**config.mk**
```make
export PLATFORM = ihp-sg13g2
export DESIGN_NAME = control_unit
export DESIGN_NICKNAME = d
export VERILOG_FILES = /design/src/rtl/control_unit_pkg.sv /design/src/rtl/control_unit_op_decoder.sv /design/src/rtl/control_unit.sv
export SDC_FILE = /design/constraint.sdc
export NUM_CORES = 1
export LEC_CHECK = 0
export BUFFER_PORTS_ARGS = -buffer_cell sg13g2_buf_4
export CORE_MARGIN = 35
export CORE_UTILIZATION = 45
export CTS_BUF_LIST = sg13g2_buf_4
export DETAILED_ROUTE_END_ITERATION = 16
export GPL_TIMING_DRIVEN = 0
export PLACE_DENSITY = 0.77
export RECOVER_POWER = 25
export SYNTH_ARGS = -nofsm -noshare
export SYNTH_HDL_FRONTEND = slang
export SYNTH_SLANG_ARGS = --single-unit
export TNS_END_PERCENT = 30
```
**constraint.sdc**
```tcl
create_clock -name clk -period 1.4 [get_ports clk]
set_input_delay 0.21 -clock clk [delete_from_list [all_inputs] [get_ports clk]]
set_output_delay 0.21 -clock clk [all_outputs]
set_load 0.01 [all_outputs]
```
**src/rtl/control_unit_pkg.sv**
```systemverilog
// Shared definitions for the Mini SRC control sequencer: opcodes, state encoding,
// instruction classes and the one-hot ALU operation bundle.
package control_unit_pkg;

  localparam int unsigned DivMaxCycles = 64;

  localparam logic [4:0] OpLd   = 5'b00000;
  localparam logic [4:0] OpLdi  = 5'b00001;
  localparam logic [4:0] OpSt   = 5'b00010;
  localparam logic [4:0] OpAdd  = 5'b00011;
  localparam logic [4:0] OpSub  = 5'b00100;
  localparam logic [4:0] OpShr  = 5'b00101;
  localparam logic [4:0] OpShra = 5'b00110;
  localparam logic [4:0] OpShl  = 5'b00111;
  localparam logic [4:0] OpRor  = 5'b01000;
  localparam logic [4:0] OpRol  = 5'b01001;
  localparam logic [4:0] OpAnd  = 5'b01010;
  localparam logic [4:0] OpOr   = 5'b01011;
  localparam logic [4:0] OpAddi = 5'b01100;
  localparam logic [4:0] OpAndi = 5'b01101;
  localparam logic [4:0] OpOri  = 5'b01110;
  localparam logic [4:0] OpMul  = 5'b01111;
  localparam logic [4:0] OpDiv  = 5'b10000;
  localparam logic [4:0] OpNeg  = 5'b10001;
  localparam logic [4:0] OpNot  = 5'b10010;
  localparam logic [4:0] OpBr   = 5'b10011;
  localparam logic [4:0] OpJr   = 5'b10100;
  localparam logic [4:0] OpJal  = 5'b10101;
  localparam logic [4:0] OpIn   = 5'b10110;
  localparam logic [4:0] OpOut  = 5'b10111;
  localparam logic [4:0] OpNop  = 5'b11010;
  localparam logic [4:0] OpHalt = 5'b11011;

  // Explicit codes so the debug state port has a stable meaning.
  typedef enum logic [4:0] {
    StRst   = 5'd0,
    StT0    = 5'd1,
    StT1    = 5'd2,
    StT2    = 5'd3,
    StT3    = 5'd4,
    StT4    = 5'd5,
    StT5    = 5'd6,
    StT6    = 5'd7,
    StT7    = 5'd8,
    StDivw  = 5'd9,
    StPause = 5'd10,
    StHalt  = 5'd11
  } state_e;

  typedef enum logic [3:0] {
    ClsAlu,
    ClsImm,
    ClsUnary,
    ClsMul,
    ClsDiv,
    ClsLd,
    ClsLdi,
    ClsSt,
    ClsBr,
    ClsJr,
    ClsJal,
    ClsIn,
    ClsOut,
    ClsNop,
    ClsHalt
  } iclass_e;

  typedef struct packed {
    logic op_and;
    logic op_or;
    logic op_add;
    logic op_sub;
    logic op_mul;
    logic op_div;
    logic op_shr;
    logic op_shl;
    logic op_ror;
    logic op_rol;
    logic op_neg;
    logic op_not;
    logic op_shra;
    logic op_branch;
  } alu_op_t;

endpackage

```
**src/rtl/control_unit_op_decoder.sv**
```systemverilog
// Opcode decoder: maps ir[31:27] to an instruction class and the ALU operation used
// by the class's compute step. Unlisted opcodes decode as nop.
module control_unit_op_decoder
  import control_unit_pkg::*;
(
  input  logic [4:0] opcode,
  output iclass_e    iclass,
  output alu_op_t    alu_op
);

  always_comb begin
    iclass = ClsNop;
    alu_op = '0;
    case (opcode)
      OpLd:   iclass = ClsLd;
      OpLdi:  iclass = ClsLdi;
      OpSt:   iclass = ClsSt;
      OpAdd:  begin iclass = ClsAlu;   alu_op.op_add  = 1'b1; end
      OpSub:  begin iclass = ClsAlu;   alu_op.op_sub  = 1'b1; end
      OpShr:  begin iclass = ClsAlu;   alu_op.op_shr  = 1'b1; end
      OpShra: begin iclass = ClsAlu;   alu_op.op_shra = 1'b1; end
      OpShl:  begin iclass = ClsAlu;   alu_op.op_shl  = 1'b1; end
      OpRor:  begin iclass = ClsAlu;   alu_op.op_ror  = 1'b1; end
      OpRol:  begin iclass = ClsAlu;   alu_op.op_rol  = 1'b1; end
      OpAnd:  begin iclass = ClsAlu;   alu_op.op_and  = 1'b1; end
      OpOr:   begin iclass = ClsAlu;   alu_op.op_or   = 1'b1; end
      OpAddi: begin iclass = ClsImm;   alu_op.op_add  = 1'b1; end
      OpAndi: begin iclass = ClsImm;   alu_op.op_and  = 1'b1; end
      OpOri:  begin iclass = ClsImm;   alu_op.op_or   = 1'b1; end
      OpMul:  begin iclass = ClsMul;   alu_op.op_mul  = 1'b1; end
      OpDiv:  begin iclass = ClsDiv;   alu_op.op_div  = 1'b1; end
      OpNeg:  begin iclass = ClsUnary; alu_op.op_neg  = 1'b1; end
      OpNot:  begin iclass = ClsUnary; alu_op.op_not  = 1'b1; end
      OpBr:   iclass = ClsBr;
      OpJr:   iclass = ClsJr;
      OpJal:  iclass = ClsJal;
      OpIn:   iclass = ClsIn;
      OpOut:  iclass = ClsOut;
      OpNop:  iclass = ClsNop;
      OpHalt: iclass = ClsHalt;
      default: iclass = ClsNop;
    endcase
  end

endmodule

```
**src/rtl/control_unit.sv**
```systemverilog
// Hardwired Mini SRC control sequencer: fetch T0-T2, class-specific execute T3-T7,
// a bounded wait state for the iterative divider, plus PAUSE and HALT.
module control_unit
  import control_unit_pkg::*;
#(
  parameter int unsigned DIV_MAX_CYCLES = DivMaxCycles
) (
  input  logic        clk,
  input  logic        clr,
  input  logic [31:0] ir,
  input  logic        con,
  input  logic        div_done,
  input  logic        stop,
  output logic        PCout,
  output logic        MDRout,
  output logic        Zhighout,
  output logic        Zlowout,
  output logic        Cout,
  output logic        InPortout,
  output logic        BAout,
  output logic        Rout,
  output logic        PCin,
  output logic        IncPC,
  output logic        IRin,
  output logic        MARin,
  output logic        MDRin,
  output logic        Yin,
  output logic        Zin,
  output logic        HIin,
  output logic        LOin,
  output logic        Rin,
  output logic        OutPortin,
  output logic        CONin,
  output logic        Gra,
  output logic        Grb,
  output logic        Grc,
  output logic        Read,
  output logic        Write,
  output logic        AND,
  output logic        OR,
  output logic        ADD,
  output logic        SUB,
  output logic        MUL,
  output logic        DIV,
  output logic        SHR,
  output logic        SHL,
  output logic        ROR,
  output logic        ROL,
  output logic        NEG,
  output logic        NOT,
  output logic        SHRA,
  output logic        BRANCH,
  output logic        div_rst,
  output logic        run,
  output logic        fault,
  output logic [4:0]  state
);

  localparam int unsigned CntW = (DIV_MAX_CYCLES > 1) ? $clog2(DIV_MAX_CYCLES) : 1;
  localparam logic [CntW-1:0] CntLast = CntW'(DIV_MAX_CYCLES - 1);

  state_e          state_q, state_d;
  logic [CntW-1:0] cnt_q, cnt_d;
  logic            fault_q, fault_d;
  iclass_e         iclass;
  alu_op_t         dec_alu, alu_sel;
  state_e          end_st;
  logic            unused_ir;

  assign unused_ir = ^ir[26:0];

  control_unit_op_decoder u_op_decoder (
    .opcode (ir[31:27]),
    .iclass (iclass),
    .alu_op (dec_alu)
  );

  // Instruction boundary: stop is only honoured here.
  assign end_st = stop ? StPause : StT0;

  always_ff @(posedge clk or negedge clr) begin
    if (!clr) begin
      state_q <= StRst;
      cnt_q   <= '0;
      fault_q <= 1'b0;
    end else begin
      state_q <= state_d;
      cnt_q   <= cnt_d;
      fault_q <= fault_d;
    end
  end

  always_comb begin
    state_d   = state_q;
    cnt_d     = cnt_q;
    fault_d   = fault_q;
    alu_sel   = '0;
    PCout     = 1'b0;
    MDRout    = 1'b0;
    Zhighout  = 1'b0;
    Zlowout   = 1'b0;
    Cout      = 1'b0;
    InPortout = 1'b0;
    BAout     = 1'b0;
    Rout      = 1'b0;
    PCin      = 1'b0;
    IncPC     = 1'b0;
    IRin      = 1'b0;
    MARin     = 1'b0;
    MDRin     = 1'b0;
    Yin       = 1'b0;
    Zin       = 1'b0;
    HIin      = 1'b0;
    LOin      = 1'b0;
    Rin       = 1'b0;
    OutPortin = 1'b0;
    CONin     = 1'b0;
    Gra       = 1'b0;
    Grb       = 1'b0;
    Grc       = 1'b0;
    Read      = 1'b0;
    Write     = 1'b0;
    div_rst   = 1'b0;

    unique case (state_q)
      StRst: state_d = StT0;
      StT0: begin
        PCout = 1'b1; MARin = 1'b1; IncPC = 1'b1;
        state_d = StT1;
      end
      StT1: begin
        Read = 1'b1; MDRin = 1'b1;
        state_d = StT2;
      end
      StT2: begin
        MDRout = 1'b1; IRin = 1'b1;
        if (iclass == ClsHalt)     state_d = StHalt;
        else if (iclass == ClsNop) state_d = end_st;
        else                       state_d = StT3;
      end
      StT3: begin
        state_d = StT4;
        unique case (iclass)
          ClsAlu, ClsImm: begin Grb = 1'b1; Rout = 1'b1; Yin = 1'b1; end
          ClsUnary: begin Grb = 1'b1; Rout = 1'b1; alu_sel = dec_alu; Zin = 1'b1; end
          ClsMul: begin Gra = 1'b1; Rout = 1'b1; Yin = 1'b1; end
          ClsDiv: begin
            Gra = 1'b1; Rout = 1'b1; Yin = 1'b1; div_rst = 1'b1;
            cnt_d   = '0;
            state_d = StDivw;
          end
          ClsLd, ClsLdi, ClsSt: begin Grb = 1'b1; Rout = 1'b1; BAout = 1'b1; Yin = 1'b1; end
          ClsBr: begin Gra = 1'b1; Rout = 1'b1; CONin = 1'b1; end
          ClsJr: begin Gra = 1'b1; Rout = 1'b1; PCin = 1'b1; state_d = end_st; end
          ClsJal: begin PCout = 1'b1; Grb = 1'b1; Rin = 1'b1; end
          ClsIn: begin InPortout = 1'b1; Gra = 1'b1; Rin = 1'b1; state_d = end_st; end
          ClsOut: begin Gra = 1'b1; Rout = 1'b1; OutPortin = 1'b1; state_d = end_st; end
          default: state_d = StT0;
        endcase
      end
      StT4: begin
        state_d = StT5;
        unique case (iclass)
          ClsAlu: begin Grc = 1'b1; Rout = 1'b1; alu_sel = dec_alu; Zin = 1'b1; end
          ClsImm: begin Cout = 1'b1; alu_sel = dec_alu; Zin = 1'b1; end
          ClsUnary: begin Zlowout = 1'b1; Gra = 1'b1; Rin = 1'b1; state_d = end_st; end
          ClsMul: begin Grb = 1'b1; Rout = 1'b1; alu_sel = dec_alu; Zin = 1'b1; end
          ClsLd, ClsLdi, ClsSt: begin Cout = 1'b1; alu_sel.op_add = 1'b1; Zin = 1'b1; end
          ClsBr: begin PCout = 1'b1; Yin = 1'b1; end
          ClsJal: begin Gra = 1'b1; Rout = 1'b1; PCin = 1'b1; state_d = end_st; end
          default: state_d = StT0;
        endcase
      end
      StT5: begin
        state_d = StT6;
        unique case (iclass)
          ClsAlu, ClsImm, ClsLdi: begin
            Zlowout = 1'b1; Gra = 1'b1; Rin = 1'b1;
            state_d = end_st;
          end
          ClsMul, ClsDiv: begin Zlowout = 1'b1; LOin = 1'b1; end
          ClsLd, ClsSt: begin Zlowout = 1'b1; MARin = 1'b1; end
          ClsBr: begin Cout = 1'b1; alu_sel.op_add = 1'b1; alu_sel.op_branch = 1'b1; Zin = 1'b1; end
          default: state_d = StT0;
        endcase
      end
      StT6: begin
        state_d = end_st;
        unique case (iclass)
          ClsMul, ClsDiv: begin Zhighout = 1'b1; HIin = 1'b1; end
          ClsLd: begin Read = 1'b1; MDRin = 1'b1; state_d = StT7; end
          ClsSt: begin Gra = 1'b1; Rout = 1'b1; MDRin = 1'b1; state_d = StT7; end
          ClsBr: begin
            Zlowout = con;
            PCin    = con;
          end
          default: state_d = StT0;
        endcase
      end
      StT7: begin
        state_d = end_st;
        unique case (iclass)
          ClsLd: begin MDRout = 1'b1; Gra = 1'b1; Rin = 1'b1; end
          ClsSt: Write = 1'b1;
          default: state_d = StT0;
        endcase
      end
      StDivw: begin
        Grb = 1'b1; Rout = 1'b1; alu_sel = dec_alu;
        if (div_done) begin
          Zin     = 1'b1;
          state_d = StT5;
        end else if (cnt_q == CntLast) begin
          fault_d = 1'b1;
          state_d = StHalt;
        end else begin
          cnt_d = cnt_q + CntW'(1);
        end
      end
      StPause: if (!stop) state_d = StT0;
      StHalt:  state_d = StHalt;
      default: state_d = StRst;
    endcase
  end

  assign AND    = alu_sel.op_and;
  assign OR     = alu_sel.op_or;
  assign ADD    = alu_sel.op_add;
  assign SUB    = alu_sel.op_sub;
  assign MUL    = alu_sel.op_mul;
  assign DIV    = alu_sel.op_div;
  assign SHR    = alu_sel.op_shr;
  assign SHL    = alu_sel.op_shl;
  assign ROR    = alu_sel.op_ror;
  assign ROL    = alu_sel.op_rol;
  assign NEG    = alu_sel.op_neg;
  assign NOT    = alu_sel.op_not;
  assign SHRA   = alu_sel.op_shra;
  assign BRANCH = alu_sel.op_branch;

  assign run   = (state_q inside {StT0, StT1, StT2, StT3, StT4, StT5, StT6, StT7, StDivw});
  assign fault = fault_q;
  assign state = state_q;

endmodule

```
==> results of run 1 <==
-- power groups by stage --
stage | Combinational [W] | Sequential, W | Clock [W]
2_1_floorplan | 0.000763 | 0.000608 | 0
3_3_place_gp | 0.00125 | 0.000605 | 0
3_5_place_dp | 0.00130 | 0.000608 | 0
4_1_cts | 0.00170 | 0.000616 | 0.000153
5_1_grt | 0.00186 | 0.000619 | 0.000167
6_report | 0.00177 | 0.000612 | 0.000151
-- layout make-up --
cell class | count | area [um2] | share of cell area [%]
clock inverters | 1 | 5.443 | 0.1096
clock buffers | 3 | 43.55 | 0.8766
inverters | 11 | 61.69 | 1.242
flip-flops and latches | 11 | 546.1 | 10.99
tie cells | 1 | 7.258 | 0.1461
plain buffers | 17 | 230.4 | 4.638
multi-input cells | 233 | 2413 | 48.58
repair buffers | 137 | 1660 | 33.42
-- stage by stage --
stage | area [um2] | instances | TNS [ns] | utilization [%] | total power (W)
after floorplan | 3179 | 277 | 0 | - | 0.001370
after global placement | 3948 | 330 | -0.1920 | 59.21 | 0.001858
after detailed placement | 4086 | 349 | -7.167 | 61.28 | 0.001906
after CTS | 4841 | 401 | -1.127 | 72.60 | 0.002467
after global routing | 4968 | 414 | -4.189 | 74.50 | 0.002649
final | 4968 | 414 | -2.447 | 74.50 | 0.002532
-- layer usage --
layer / routed length [um] / share of wire, % / vias to the layer above
Metal1: - / - / 1263
Metal2: 5605 / 45 / 1268
Metal3: 5342 / 43 / 238
Metal4: 1506 / 12 / 4
Metal5: 36 / 0.29 / -
-- cells in the final DEF (no fill, tap or decap), types with 6 or more instances in the layout --
master    count
buf_4        63
buf_1        60
o21ai_1      38
nand2_1      18
nor2_1       18
buf_2        18
nand3_1      17
buf_8        14
nor2_2       13
and2_1       11
inv_1        11
nand2b_1     11
a21oi_1      10
nor3_2        9
a21o_1        9
nor3_1        8
nand2_2       8
nand4_1       8
a22oi_1       7
dfrbpq_1      7
nor2b_2       6
nor2b_1       6
-- worst min-delay path by stage --
stage | slack (ns) | cells after the start | end
after floorplan | 0.28 | 1 | cnt_q[2]
after global placement | 0.27 | 2 | fault
after detailed placement | 0.28 | 2 | fault
after CTS | 0.22 | 1 | state[1]
after global routing | 0.29 | 1 | state[3]
final | 0.29 | 1 | state[3]
-- what timing repair did --
item | 4_1_cts | 5_1_grt
gates resized for setup | 75 | 18
hold endpoints to repair | 0 | 0
pin swaps | 25 | 19
endpoints found under the setup margin | 48 | 40
setup buffers | 52 | 14
-- kinds of logic (layout without fill, tap and decap cells) --
| family | after synthesis | in the layout | synth area share [%] |
|---|---|---|---|
| AND/OR/NAND/NOR | 158 | 158 | 45.84 |
| AO/OA/AOI/OAI | 69 | 69 | 21.80 |
| buffers and inverters | 32 | 169 | 11.70 |
| flip-flops | 11 | 11 | 16.95 |
| multiplexers | 5 | 5 | 3.025 |
| other | 1 | 1 | 0.2283 |
| XOR/XNOR | 1 | 1 | 0.4567 |
-- worst max-delay path, cell delays in order (launching register included) --
cell	delay (ns)
dfrbpq_2	0.21
buf_2	0.09
nor2b_2	0.21
o21ai_1	0.13
nor2_2	0.13
nand3_1	0.13
buf_4	0.13
nor2_2	0.08
buf_8	0.09
-- state kept, by name (all words and copies together) (netlist names) --
| name | count |
|---|---|
| state | 4 |
| fault | 1 |
| cnt_q | 6 |
==> flow_metrics.env, run 1 <==
export IMPL_syn_area_mm2=0.003179
export IMPL_grtUsagemetal2_pct=15.21
export IMPL_nNetsFinal=452
export IMPL_synth_most_common_cell="o21ai_1"
export IMPL_avgSynthCellArea_um2=11.48
export IMPL_clk_latency_ns=0.17
export IMPL_die_area_mm2=0.02373
export IMPL_yosysWarnings=1
export IMPL_num_rows=21
export IMPL_taps=0
export IMPL_r2r_start="state[2]"
export IMPL_use_metal3_pct=10.42
export IMPL_drt_pre_antenna_iters=5
export IMPL_cts_root_buf="buf_4"
export IMPL_cts_buffers=3
export IMPL_place_ws_ns=-0.4009
export IMPL_synth_common_cells="o21ai_1, nor2_1, nand2_1"
export IMPL_cts_reportedPaths_clkPinSlew_ns=0.04
export IMPL_grt_busiest_layer="Metal2"
export IMPL_syn_to_final_growth_pct=56.28
export IMPL_wl_per_cell_um=30.17
export IMPL_overflow=0
export IMPL_grt_pass1_wl_mm=17.82
export IMPL_slew_viol_final=0
export IMPL_r2r_end="state[3]"
export IMPL_ys_ff_latch=11
export IMPL_peakVddDrop_mv=5.091
export IMPL_endpoint="SHR"
export IMPL_synth_ff_type="dfrbpq_1"
export IMPL_violations="setup timing"
export IMPL_p_leak_nw=154.9
export IMPL_drc=0
export IMPL_cts_hold_buf=0
export IMPL_internal_power_w=0.001558
export IMPL_cp_max_fo=7
export IMPL_gp_congestion=0.5029
export IMPL_synth_cell_types=40
export IMPL_yosysTopAreaCellShare_pct=16.95
export IMPL_grt_pass1_vias=2566
export IMPL_r2r_slack_ns=0.07
export IMPL_fin_crit_ns=1.573
export IMPL_ant_nets=0
export IMPL_place_hpwl_mm=8.692
export IMPL_synth_seq_area_share_pct=16.95
export IMPL_drive_gt1_share_pct=36.47
export IMPL_drt_iter0_markers=264
export IMPL_diodes=0
export IMPL_antenna_found_initial=0
export IMPL_drv_fanout=0
export IMPL_combPwrFrac_pct=69.8
export IMPL_crit_path_end_kind="primary output"
export IMPL_ys_top_cells_by_area="dfrbpq_1, o21ai_1, nor2_1"
export IMPL_core_area_mm2=0.006668
export IMPL_required_ns=1.19
export IMPL_die_y_um=154.0
export IMPL_h_tree_depth=1
export IMPL_viasPerCell=6.698
export IMPL_grtUsagemetal4_pct=0.5176
export IMPL_netlist_instances=277
export IMPL_finalHoldViolations=0
export IMPL_die_w_um=154.0
export IMPL_place_port_buffers=53
export IMPL_rsz0062_at_grt="yes"
export IMPL_maxSlewHeadroom_pct=80.51
export IMPL_worst_setup_path_start_kind="flop"
export IMPL_fin_skew_ns=0.0001731
export IMPL_cp_startpoint="state[2]"
export IMPL_status="complete, but fails checks"
export IMPL_timing_final_crit_share_pct=112.4
export IMPL_hold_path_class="primary input to async pin"
export IMPL_max_cap_violations=0
export IMPL_finalHoldWorstSlack_ns=0.2921
export IMPL_path_class="flop to primary output"
export IMPL_tightest_slew_ns=0.4887
export IMPL_p_sw_w=0.0009735
export IMPL_n_fill_cell=307
export IMPL_reg2reg_depth=10
export IMPL_p_clk_share_pct=6.0
export IMPL_synth_top_area_cell="dfrbpq_1"
export IMPL_fmax_mhz=635.7
export IMPL_power_density_mw_per_mm2=509.6
export IMPL_synth_nets=314
export IMPL_initial_core_util_pct=47.67
export IMPL_drt_wl_total_mm=12.49
export IMPL_cts_tree="built"
export IMPL_fin_ws_ns=-0.1730
export IMPL_power_frac_seq_pct=24.2
export IMPL_num_io_pins=84
export IMPL_clockBufferDepth=2
export IMPL_swShare_pct=38.45
export IMPL_setup_viol=29
export IMPL_cts_sinks=11
export IMPL_vias=2773
export IMPL_crit_arrival_ns=1.36
export IMPL_grt_use_total_pct=6.403
export IMPL_grt_start_max_net_pins=9
(Power assumes the default switching activity.)
==> run 2: changes to the inputs <==
CORE_ASPECT_RATIO = 0.6   (was default)
==> flow_metrics.env, run 2 (same netlist as run 1, synthesis figures left out) <==
export IMPL_crit_path_end_kind="primary output"
export IMPL_crit_arrival_ns=1.30
export IMPL_final_cell_mix="buf_4, buf_1, o21ai_1"
export IMPL_n_fill_cell=284
export IMPL_power_frac_seq_pct=24.1
export IMPL_overflow=0
export IMPL_setup_viol=26
export IMPL_nNetsFinal=450
export IMPL_p_sw_w=0.001020
export IMPL_clockBufferDepth=2
export IMPL_dp_cells=349
export IMPL_die_y_um=135.1
export IMPL_clk_latency_ns=0.17
export IMPL_drv_fanout=0
export IMPL_cts_buffers=3
export IMPL_grt_start_max_net_pins=9
export IMPL_h_tree_depth=1
export IMPL_regMostFlops="cnt_q"
export IMPL_combPwrFrac_pct=70.1
export IMPL_swShare_pct=39.51
export IMPL_vias=2854
export IMPL_gp_congestion=0.5411
export IMPL_num_io_pins=84
export IMPL_taps=0
export IMPL_die_area_mm2=0.02412
export IMPL_cts_root_buf="buf_4"
export IMPL_cts_tree="built"
export IMPL_power_density_mw_per_mm2=520.1
export IMPL_tightest_slew_ns=0.5275
export IMPL_placed_area_mm2=0.004086
export IMPL_p_clk_share_pct=5.9
export IMPL_place_ws_ns=-0.4077
export IMPL_die_w_um=178.5
export IMPL_cts_reportedPaths_clkPinSlew_ns=0.04
export IMPL_drc=0
export IMPL_finalHoldViolations=0
export IMPL_fin_cells=412
export IMPL_syn_to_final_growth_pct=56.11
export IMPL_cp_max_fo=8
export IMPL_diodes=0
export IMPL_slew_viol_final=0
export IMPL_core_area_mm2=0.006532
export IMPL_initial_core_util_pct=48.67
export IMPL_worst_setup_path_start_kind="primary input"
export IMPL_wl_per_cell_um=31.81
export IMPL_grt_pass1_wl_mm=18.50
export IMPL_antenna_found_initial=0
export IMPL_viasPerCell=6.927
export IMPL_reg2reg_depth=13
export IMPL_internal_power_w=0.001561
export IMPL_max_cap_violations=0
export IMPL_fin_crit_ns=1.508
export IMPL_peakVddDrop_mv=22.94
export IMPL_grt_pass1_vias=2620
export IMPL_ant_nets=0
export IMPL_cts_sinks=11
export IMPL_drive_gt1_share_pct=36.65
export IMPL_design_area_mm2=0.004962
export IMPL_timing_final_crit_share_pct=107.7
export IMPL_violations="setup timing"
export IMPL_hold_path_class="primary input to async pin"
export IMPL_drt_wl_total_mm=13.11
export IMPL_place_port_buffers=53
export IMPL_rsz0062_at_grt="yes"
export IMPL_largest_reg_flops=6
export IMPL_p_leak_nw=148.7
export IMPL_drt_iter0_markers=287
export IMPL_drt_pre_antenna_iters=5
export IMPL_maxSlewHeadroom_pct=78.96
export IMPL_required_ns=1.19
export IMPL_fin_ws_ns=-0.1078
export IMPL_grt_use_total_pct=6.697
export IMPL_status="complete, but fails checks"
export IMPL_num_rows=16
export IMPL_path_class="primary input to primary output"
export IMPL_fin_skew_ns=0.001192
export IMPL_place_hpwl_mm=9.143
export IMPL_fmax_mhz=663.2
export IMPL_utilization_pct=75.97
==> run 2: changes by cell type in the layout (fill, tap and decap cells not counted), sizes merged <==
cell  change
buf       -2
==> run 2: worst paths after layout <==
path | from | end | slack [ns]
min reg2reg | fault | fault | 0.31
max reg2reg | state[3] | state[0] | -0.09
max | ir[27] | PCin | -0.11
max in group asynchronous | clr | cnt_q[3] | 0.83
min in group clk | fault | fault | 0.31
min | clr | state[0] | 0.28
==> run 2: power by group through the flow <==
stage,registers [W],logic (W),clock network [W]
detailed placement,0.000610,0.00130,0
finish,0.000621,0.00181,0.000152
global placement,0.000607,0.00126,0
CTS,0.000616,0.00165,0.000154
global route,0.000630,0.00190,0.000166
floorplan,0.000608,0.000763,0
==> run 2: worst max-delay path, cell delays in order <==
cell     delay (ns)
buf_4          0.07
buf_4          0.10
buf_2          0.13
buf_1          0.15
buf_4          0.15
mux2_2         0.12
nand4_1        0.17
o21ai_1        0.08
buf_4          0.12
==> run 2: what timing repair did <==
item                                    in CTS  in global routing
hold buffers                                 0                  0
endpoints found under the setup margin      47                 35
pin swaps                                   16                 24
resized for setup                           69                 26
setup buffers                               49                 16
==> run 2: area by class of cell <==
class / instances / area, um2 / area share, %
buffer: 17 / 244.9 / 4.936
clock buffer: 3 / 43.55 / 0.8775
clock inverter: 1 / 5.443 / 0.1097
inverter: 11 / 67.13 / 1.353
multi-input combinational: 233 / 2419 / 48.74
sequential: 11 / 546.1 / 11.01
tie: 1 / 7.258 / 0.1463
timing repair buffer: 135 / 1629 / 32.83
==> run 2: metrics by stage <==
stage,hold WS (ns),TNS (ns),total power [W]
3_5_place_dp,0.2805,-6.868,0.001910
3_3_place_gp,0.2761,-0.3601,0.001865
6_report,0.2827,-1.220,0.002581
5_1_grt,0.2735,-3.029,0.002697
4_1_cts,0.2185,-0.7176,0.002424
2_1_floorplan,0.2830,0,0.001370
==> run 2: per-layer routing <==
layer / wire (um) / GRT usage (%) / up-vias
Metal1: - / - / 1253
Metal2: 5184 / 14.21 / 1234
Metal3: 6172 / 12.23 / 317
Metal4: 1413 / 0.3516 / 50
Metal5: 336 / 0.1905 / -
==> run 3: changes to the inputs <==
SKIP_CTS_REPAIR_TIMING = 1   (was default)
==> flow_metrics.env, run 3 (same netlist as run 1, synthesis figures left out) <==
export IMPL_status="complete, but fails checks"
export IMPL_violations="setup timing"
export IMPL_p_leak_nw=157.0
export IMPL_drc=0
export IMPL_regMostFlops="cnt_q"
export IMPL_place_hpwl_mm=9.143
export IMPL_crit_path_end_kind="primary output"
export IMPL_peakVddDrop_mv=5.069
export IMPL_cts_buffers=3
export IMPL_drt_wl_total_mm=12.12
export IMPL_initial_core_util_pct=48.67
export IMPL_crit_arrival_ns=1.36
export IMPL_max_cap_violations=0
export IMPL_finalHoldWorstSlack_ns=0.2609
export IMPL_clockBufferDepth=2
export IMPL_fin_cells=383
export IMPL_h_tree_depth=1
export IMPL_vias=2610
export IMPL_multiInputGateArea_mm2=0.002368
export IMPL_die_y_um=135.1
export IMPL_path_class="flop to primary output"
export IMPL_num_rows=16
export IMPL_drt_iter0_markers=205
export IMPL_reg2reg_depth=10
export IMPL_seqCellArea_um2=546.1
export IMPL_clk_latency_ns=0.18
export IMPL_place_port_buffers=53
export IMPL_nNetsFinal=421
export IMPL_dp_cells=349
export IMPL_cts_tree="built"
export IMPL_cp_max_fo=6
export IMPL_core_area_mm2=0.006532
export IMPL_slew_viol_final=0
export IMPL_drive_gt1_share_pct=33.94
export IMPL_r2r_slack_ns=0.03
export IMPL_die_area_mm2=0.02412
export IMPL_r2r_end="cnt_q[3]"
export IMPL_finalHoldViolations=0
export IMPL_antenna_found_initial=0
export IMPL_die_w_um=178.5
export IMPL_ant_nets=0
export IMPL_n_fill_cell=326
export IMPL_fin_crit_ns=1.569
export IMPL_wl_per_cell_um=31.64
export IMPL_required_ns=1.19
export IMPL_cts_reportedPaths_clkPinSlew_ns=0.05
export IMPL_fmax_mhz=637.3
export IMPL_worst_setup_path_start_kind="flop"
export IMPL_cts_sinks=11
export IMPL_grt_pass1_vias=2342
export IMPL_drt_pre_antenna_iters=4
export IMPL_grt_start_max_net_pins=9
export IMPL_final_cell_mix="buf_4, buf_1, o21ai_1, nand2_1, nor2_1"
export IMPL_viasPerCell=6.815
export IMPL_grt_pass1_wl_mm=15.86
export IMPL_setup_viol=26
export IMPL_r2r_start="state[1]"
export IMPL_num_io_pins=84
export IMPL_maxSlewHeadroom_pct=79.59
export IMPL_utilization_pct=71.47
export IMPL_drv_fanout=0
export IMPL_diodes=0
export IMPL_fin_ws_ns=-0.1691
export IMPL_gp_congestion=0.5411
export IMPL_overflow=0
export IMPL_largest_reg_flops=6
export IMPL_hold_path_class="primary input to async pin"
export IMPL_crit_buf_inv=5
export IMPL_cts_root_buf="buf_4"
export IMPL_fin_skew_ns=0.006473
export IMPL_cp_common_cell="buf_8"
export IMPL_power_density_mw_per_mm2=524.9
export IMPL_layout_commonest_cell="buf_4"
export IMPL_grt_use_total_pct=5.755
export IMPL_critPathTopFamily="buffers and inverters"
export IMPL_taps=0
export IMPL_tightest_slew_ns=0.5119
export IMPL_worstPathCellList="buf_8 > buf_16 > or2_2 > nor2_2 > buf_8 > buf_1 > a22oi_1 > o21ai_1 > buf_4"
export IMPL_slowest_delay_ns=0.20
export IMPL_power_w=0.002450
export IMPL_syn_to_final_growth_pct=46.86
export IMPL_timing_final_crit_share_pct=112.1
export IMPL_rsz0062_at_grt="yes"
export IMPL_crit_slowest_cell="dfrbpq_2"
==> run 3: changes by cell type in the layout (fill, tap and decap cells not counted), sizes merged <==
| cell | change |
|---|---|
| buf | -29 |
==> run 3: worst register-to-register path: cells and delay by family (launching register included) <==
kind / cells / stage delay [ns]
buffers and inverters: 5 / 0.50
and+or+nand+nor: 4 / 0.46
DFF: 1 / 0.20
AOI/OAI and AO/OA: 1 / 0.09
==> run 3: through the flow <==
stage,worst slack [ns],TNS (ns),instance area (um2)
after floorplan,0.2096,0,3179
after global placement,-0.06341,-0.3601,3948
after detailed placement,-0.4077,-6.868,4086
after CTS,-0.6099,-13.60,4135
after global routing,-0.2428,-3.781,4668
final,-0.1691,-2.044,4668
==> run 3: routing by layer <==
| layer | GRT usage (%) | up-vias | wire length [um] |
|---|---|---|---|
| Metal5 | 0.04397 | - | 122 |
| Metal4 | 0.05551 | 25 | 831 |
| Metal3 | 11.91 | 190 | 6158 |
| Metal2 | 10.83 | 1201 | 5004 |
| Metal1 | - | 1194 | - |
==> run 3: how the worst max path moves through the flow <==
stage | startpoint | depth (start not counted) | slack, ns | to
floorplan | state[1] | 7 | 0.21 | Zin
global placement | state[3] | 7 | -0.06 | PCin
detailed placement | state[3] | 10 | -0.41 | SHR
CTS | state[3] | 10 | -0.61 | SHR
global route | state[1] | 9 | -0.24 | PCin
finish | state[1] | 9 | -0.17 | Zin
==> run 3: layout make-up <==
cell class | count | share of cell area, %
Multi-Input combinational cell | 233 | 50.72
Sequential cell | 11 | 11.70
Clock inverter | 1 | 0.1166
Buffer | 17 | 4.858
Tie cell | 1 | 0.1555
Inverter | 11 | 1.321
Clock buffer | 3 | 0.9328
Timing Repair Buffer | 106 | 30.20
==> run 3: report_power, final <==
| part | internal [W] | switching (W) |
|---|---|---|
| registers | 0.000554 | 0.0000696 |
| clock network | 0.0000810 | 0.0000716 |
| logic | 0.000873 | 0.000801 |
| total | 0.00151 | 0.000942 |
